==> src/rtl/vga_scan_engine_if.sv <==
// Bundle between the VGA scan engine and its frame buffer, colour config and (optional) IRQ logic.
// FRAME_IRQ/IRQ_ACK exist only when VGA_FRAME_IRQ_EN is defined.
interface vga_scan_engine_if;
  logic [15:0] config_col;
  logic [14:0] buf_addr;
  logic        buf_data;
  logic        hs;
  logic        vs;
  logic        vblank;
  logic [7:0]  colour_out;
`ifdef VGA_FRAME_IRQ_EN
  logic        frame_irq;
  logic        irq_ack;

  modport master (
    input  config_col, buf_data, irq_ack,
    output buf_addr, hs, vs, vblank, colour_out, frame_irq
  );
  modport slave (
    output config_col, buf_data, irq_ack,
    input  buf_addr, hs, vs, vblank, colour_out, frame_irq
  );
`else
  modport master (
    input  config_col, buf_data,
    output buf_addr, hs, vs, vblank, colour_out
  );
  modport slave (
    output config_col, buf_data,
    input  buf_addr, hs, vs, vblank, colour_out
  );
`endif
endinterface

==> src/rtl/vga_scan_engine.sv <==
// 640x480@60 raster timing + 1bpp frame buffer colouring on CLK with a pixel enable; optional frame IRQ (VGA_FRAME_IRQ_EN).
// Outputs lag the counters by one pixel period; free-running, never stalls, no backpressure.
module vga_scan_engine #(
  parameter int PIX_DIV = 4,
  parameter int H_VIS   = 640,
  parameter int H_FP    = 16,
  parameter int H_SP    = 96,
  parameter int H_BP    = 48,
  parameter int V_VIS   = 480,
  parameter int V_FP    = 10,
  parameter int V_SP    = 2,
  parameter int V_BP    = 33
) (
  input  logic              CLK,
  input  logic              RESET,
  vga_scan_engine_if.master vga
);
  localparam int H_TOTAL = H_VIS + H_FP + H_SP + H_BP;
  localparam int V_TOTAL = V_VIS + V_FP + V_SP + V_BP;
  localparam int DIV_W   = (PIX_DIV > 1) ? $clog2(PIX_DIV) : 1;

  localparam logic [DIV_W-1:0] DIV_LAST = DIV_W'(PIX_DIV - 1);
  localparam logic [9:0] H_LAST  = 10'(H_TOTAL - 1);
  localparam logic [9:0] V_LAST  = 10'(V_TOTAL - 1);
  localparam logic [9:0] H_VIS_L = 10'(H_VIS);
  localparam logic [9:0] V_VIS_L = 10'(V_VIS);
  localparam logic [9:0] HS_BEG  = 10'(H_VIS + H_FP);
  localparam logic [9:0] HS_END  = 10'(H_VIS + H_FP + H_SP);
  localparam logic [9:0] VS_BEG  = 10'(V_VIS + V_FP);
  localparam logic [9:0] VS_END  = 10'(V_VIS + V_FP + V_SP);

  logic [DIV_W-1:0] div;
  logic [9:0]       h_cnt;
  logic [9:0]       v_cnt;
  logic             pix_en;
  logic             in_vis;
  logic             hs_q;
  logic             vs_q;
  logic             vblank_q;
  logic [7:0]       colour_q;

  assign pix_en = (div == DIV_LAST);
  assign in_vis = (h_cnt < H_VIS_L) && (v_cnt < V_VIS_L);

  // 4x4 pixel blocks: the buffer address is just the counters with the low two bits dropped
  assign vga.buf_addr = {v_cnt[8:2], h_cnt[9:2]};

  always_ff @(posedge CLK) begin
    if (RESET) begin
      div      <= '0;
      h_cnt    <= '0;
      v_cnt    <= '0;
      hs_q     <= 1'b1;
      vs_q     <= 1'b1;
      vblank_q <= 1'b0;
      colour_q <= 8'h00;
    end else if (pix_en) begin
      div <= '0;
      if (h_cnt == H_LAST) begin
        h_cnt <= '0;
        v_cnt <= (v_cnt == V_LAST) ? 10'd0 : v_cnt + 10'd1;
      end else begin
        h_cnt <= h_cnt + 10'd1;
      end
      // Registered from the pre-advance position so sync and colour stay aligned
      hs_q     <= ~((h_cnt >= HS_BEG) && (h_cnt < HS_END));
      vs_q     <= ~((v_cnt >= VS_BEG) && (v_cnt < VS_END));
      vblank_q <= (v_cnt >= V_VIS_L);
      colour_q <= in_vis ? (vga.buf_data ? vga.config_col[15:8] : vga.config_col[7:0]) : 8'h00;
    end else begin
      div <= div + 1'b1;
    end
  end

  assign vga.hs         = hs_q;
  assign vga.vs         = vs_q;
  assign vga.vblank     = vblank_q;
  assign vga.colour_out = colour_q;

`ifdef VGA_FRAME_IRQ_EN
  logic irq_q;
  logic irq_set;

  assign irq_set = pix_en && (h_cnt == 10'd0) && (v_cnt == V_VIS_L);

  // Set has priority over a coincident acknowledge
  always_ff @(posedge CLK) begin
    if (RESET) begin
      irq_q <= 1'b0;
    end else if (irq_set) begin
      irq_q <= 1'b1;
    end else if (vga.irq_ack) begin
      irq_q <= 1'b0;
    end
  end

  assign vga.frame_irq = irq_q;
`endif
endmodule

==> src/flat_wrapper.sv <==
// flat-port wrapper written by rule: the top's interface ports become plain ports
module vga_scan_engine_flat 
#(
  parameter int PIX_DIV = 4,
  parameter int H_VIS   = 640,
  parameter int H_FP    = 16,
  parameter int H_SP    = 96,
  parameter int H_BP    = 48,
  parameter int V_VIS   = 480,
  parameter int V_FP    = 10,
  parameter int V_SP    = 2,
  parameter int V_BP    = 33
)
  (CLK, RESET, vga_config_col, vga_buf_data, vga_buf_addr, vga_hs, vga_vs, vga_vblank, vga_colour_out);
  vga_scan_engine_if vga_i ();
  input  logic CLK;
  input  logic RESET;
  input wire logic [$bits(vga_i.config_col)-1:0] vga_config_col;
  input wire logic [$bits(vga_i.buf_data)-1:0] vga_buf_data;
  output wire logic [$bits(vga_i.buf_addr)-1:0] vga_buf_addr;
  output wire logic [$bits(vga_i.hs)-1:0] vga_hs;
  output wire logic [$bits(vga_i.vs)-1:0] vga_vs;
  output wire logic [$bits(vga_i.vblank)-1:0] vga_vblank;
  output wire logic [$bits(vga_i.colour_out)-1:0] vga_colour_out;
  assign vga_i.config_col = vga_config_col;
  assign vga_i.buf_data = vga_buf_data;
  assign vga_buf_addr = vga_i.buf_addr;
  assign vga_hs = vga_i.hs;
  assign vga_vs = vga_i.vs;
  assign vga_vblank = vga_i.vblank;
  assign vga_colour_out = vga_i.colour_out;
  vga_scan_engine #(.PIX_DIV(PIX_DIV), .H_VIS(H_VIS), .H_FP(H_FP), .H_SP(H_SP), .H_BP(H_BP), .V_VIS(V_VIS), .V_FP(V_FP), .V_SP(V_SP), .V_BP(V_BP)) u_core (.CLK(CLK), .RESET(RESET), .vga(vga_i));
endmodule
==> config.mk <==
export PLATFORM = asap7
export DESIGN_NAME = vga_scan_engine_flat
export DESIGN_NICKNAME = d
export VERILOG_FILES = /design/src/rtl/vga_scan_engine_if.sv /design/src/rtl/vga_scan_engine.sv /design/src/flat_wrapper.sv
export SDC_FILE = /design/constraint.sdc
export NUM_CORES = 1
export LEC_CHECK = 0
export ABC_AREA = 1
export BUFFER_PORTS_ARGS = -buffer_cell BUFx2_ASAP7_75t_R
export CAP_MARGIN = 40
export CELL_PAD_IN_SITES_DETAIL_PLACEMENT = 1
export CELL_PAD_IN_SITES_GLOBAL_PLACEMENT = 1
export CORE_MARGIN = 1
export CORE_UTILIZATION = 30
export CORNER = TC
export CTS_CLUSTER_SIZE = 30
export DETAILED_ROUTE_END_ITERATION = 6
export GPL_ROUTABILITY_DRIVEN = 1
export PLACE_DENSITY = 0.6
export REMOVE_ABC_BUFFERS = 1
export SLEW_MARGIN = 0
export SYNTH_ARGS = -nofsm -noshare
export SYNTH_HDL_FRONTEND = slang
export SYNTH_SLANG_ARGS = --single-unit
export TNS_END_PERCENT = 1
==> constraint.sdc <==
# times in ps, capacitances in fF
create_clock -name CLK -period 250 [get_ports CLK]
set_input_delay 50 -clock CLK [delete_from_list [all_inputs] [get_ports CLK]]
set_output_delay 50 -clock CLK [all_outputs]
set_load 0.5 [all_outputs]
==> results.yml <==
run_status:
  status: "finished, final reports clean"
sta:
  finalSetupViolCount: 0
  tightest_slew_ps: 74.4
  whs_ps: 29.2
  relSlewSlack_pct: 76.7
  fin_crit_sh_pct: 97.0
  fin_crit_ps: 242
  layout_setup_ws_ps: 7.58
  rsz0062_at_grt: "no"
  final.setup.tns_ps: 0
  finClkSkew_ps: 5.65
  fmax_ghz: 4.12
  report.final.slew_viol_count: 0
  hold_violations: 0
synthesis:
  synthAdderAreaFrac_pct: 0
  yosysTopAreaCellShare_pct: 30.0
  yosysWarnings: 1
  postSynthCellCount: 250
  synthTopCellsByArea: "DFFHQNx1 (30%), NAND2x1 (7.6%), NOR2x2 (5.9%)"
  ys_seq_elements: 33
  async_flop_share_pct: 0
  synth.distinct_cells: 35
  synthFlopType: "DFFHQNx1"
  avgSynthCellArea_sq_um: 0.128
  synth_area_sq_um: 32.0
  synth_xor_area_share_pct: 1.50
  synth_comb_area_leader: "simple AND/OR/NAND/NOR gates"
  synth-compound-area-share_pct: 17.6
  yosysSeqAreaShare_pct: 30.0
  yosysTopAreaCell: "DFFHQNx1"
  synth-simple-area-share_pct: 39.1
route:
  dr_total_vias: 2075
  wl_per_cell_um: 1.75
  viasPerCell: 5.62
  first_pass_iters: 3
  wl_m2_um: 286
  wl_um: 645
  dr_wl_m3_um: 298
  dr_wl_m4_um: 36
  ant_nets: 0
  drtIter0Drc: 8
  drc: 0
layout:
  areaGrowthSynthToFinish_pct: 17.2
  num_antenna_cells: 0
  final_util_pct: 36.6
  final_cells: 369
  finalNetCount: 313
  drive_above_1_share_pct: 43.4
floorplan:
  core-area_sq_um: 102
  num_io_pins: 45
  num_rows: 37
  initial_core_util_pct: 31.3
  die_w_um: 12.3
  dieArea_sq_um: 152
  fp.dieH_um: 12.3
power_and_ir_drop:
  powerDensity_nw_per_um2: 7530
  pwr-share-clk_pct: 32.4
  p_int_mw: 0.206
  peakVddDrop_uv: 2050
  switchingPower_mw: 0.0766
  p_sw_share_pct: 27.1
  p_leak_nw: 34.1
  seqPwrFrac_pct: 57.0
  combPwrFrac_pct: 10.6
clock_network:
  cts_max_level: 2
  clock-sinks: 33
  cts_buffers: 5
  cts_root_buf: "BUFx2"
  hold_buffers: 0
  cts_tree: "built"
  clk_path_buf_depth: 2
  clk_latency_ps: 54
  path_clk_slew_ps: 38
critical_path:
  cp-start-kind: "register"
  crit-reg2reg-launch: "u_core.h_cnt[9]$_SDFFE_PP0P_"
  end_kind: "primary output"
  required_ps: 200
  reg2regPathDepth: 6
  path_cells: "BUFx6f, INVx2, BUFx2"
  critical-path-top-delay-family: "flip-flops"
  crit_slowest_cell: "DFFHQNx2"
  rrSetupSlack_ps: 14
  cp_max_fo: 5
  arrival_ps: 192
  worst-path-buf-inv: 3
  slowest_delay_ps: 83
  rr_endpoint: "u_core.v_cnt[0]$_SDFFE_PP0P_"
  critPathKind: "reg2out"
job:
  drv_cap: 0
place:
  gp_congestion: 0.520
  post-place-cells: 360
  dp_slack_ps: 18.3
  io_buffers: 44
  dp_hpwl_um: 524
hold_path:
  min_path_type: "in2reg"
  min-delay-start: "vga_config_col[4]"
  worstHoldEndpoint: "u_core.vga.colour_out[4]$_SDFFE_PP0P_"
  min_delay_path_depth: 4
global_routing:
  gr-usage-all-layers_pct: 5.36
  grt_pass1_wl_um: 1030
  grt_max_degree: 13
  grt_pass1_vias: 2051
  overflow: 0
power by group through the flow:
stage / Combinational, mW / Sequential [mW] / Clock [mW]
2_1_floorplan: 0.0174 / 0.169 / 0
3_3_place_gp: 0.0304 / 0.168 / 0
3_5_place_dp: 0.0303 / 0.168 / 0
4_1_cts: 0.0305 / 0.161 / 0.0935
5_1_grt: 0.0317 / 0.161 / 0.0981
6_report: 0.0300 / 0.161 / 0.0916
repair_timing:
item                                    CTS  global route
setup buffers                             0             1
endpoints found under the setup margin    0             3
gates resized for setup                   0             5
synthesized netlist by cell type, types with 4 or more instances:
cell / number
OAI21x1: 7
NAND3x2: 4
AND2x2: 14
OAI22x1: 8
NAND2x1: 28
NOR2x1: 15
INVx2: 5
AND3x1: 6
INVx1: 29
AO21x1: 14
AOI21x1: 10
NAND2x2: 7
NOR2x2: 13
DFFHQNx1: 33
BUFx2: 15
NOR3x1: 10
kinds of logic after synthesis:
kind of cell	count (synthesis)
simple gates	107
flops	33
buf+inv	59
compound gates	48
xor+xnor	3
cell usage in the layout (no fill, tap or decap), drive strengths merged:
master   n
BUF     64
INV     40
NAND2   35
DFFHQN  33
NOR2    28
AND2    15
AO21    14
NOR3    10
AOI21   10
AND3     9
OAI22    8
OAI21    7
NAND3    7
OA21     3
XOR2     2
AOI22    2
AO211    1
OR2      1
AO22     1
AND4     1
OR3      1
AOI211   1
XNOR2    1
OA211    1
metrics by stage:
step / power [mW] / area (sq um)
floorplan: 0.186 / 30.3
global placement: 0.198 / 36.7
detailed placement: 0.198 / 36.7
CTS: 0.285 / 37.3
global route: 0.291 / 37.5
finish: 0.283 / 37.5
worst register-to-register path, delay by kind of cell, from the launching register on:
family / cells / stage delay [ps]
AND/OR/NAND/NOR: 5 / 96
flip-flops: 1 / 88
XOR/XNOR: 1 / 39
routing by layer:
| layer | track usage [%] | vias to the layer above | part of all wire (%) |
|---|---|---|---|
| M3 | 10.5 | 66 | 46 |
| M1 | - | 865 | - |
| M5 | 1.89 | 0 | 3.7 |
| M4 | 1.51 | 22 | 5.6 |
| M6 | 0 | 0 | 0 |
| M2 | 12.3 | 1122 | 44 |
| M7 | 0 | - | 0 |
state kept, by name, summed over array words and instances (netlist names):
signal                 count
u_core.vga.hs              1
u_core.v_cnt              10
u_core.vga.colour_out      8
u_core.vga.vblank          1
u_core.vga.vs              1
u_core.h_cnt              10
u_core.div                 2
final cells by class:
cell class	count	area, sq um
fillers	607	65.0
well taps	74	2.16
clock buffers	7	0.554
flip-flops and latches	33	9.65
multi-input cells	158	18.6
clock inverters	1	0.0729
repair buffers	57	4.46
inverters	39	2.03
how the worst max path moves through the flow:
stage,startpoint,end,slack (ps),depth (start not counted)
floorplan,u_core.h_cnt[7]$_SDFFE_PP0P_,u_core.h_cnt[8]$_SDFFE_PP0P_,24,6
global placement,u_core.h_cnt[9]$_SDFFE_PP0P_,u_core.h_cnt[8]$_SDFFE_PP0P_,21,7
detailed placement,u_core.h_cnt[9]$_SDFFE_PP0P_,u_core.v_cnt[0]$_SDFFE_PP0P_,18,6
CTS,u_core.h_cnt[7]$_SDFFE_PP0P_,vga_buf_addr[5],0.4,3
global route,u_core.v_cnt[4]$_SDFFE_PP0P_,vga_buf_addr[10],0.5,3
finish,u_core.h_cnt[7]$_SDFFE_PP0P_,vga_buf_addr[5],8,3
No activity file was read; power rests on OpenSTA's default activity.
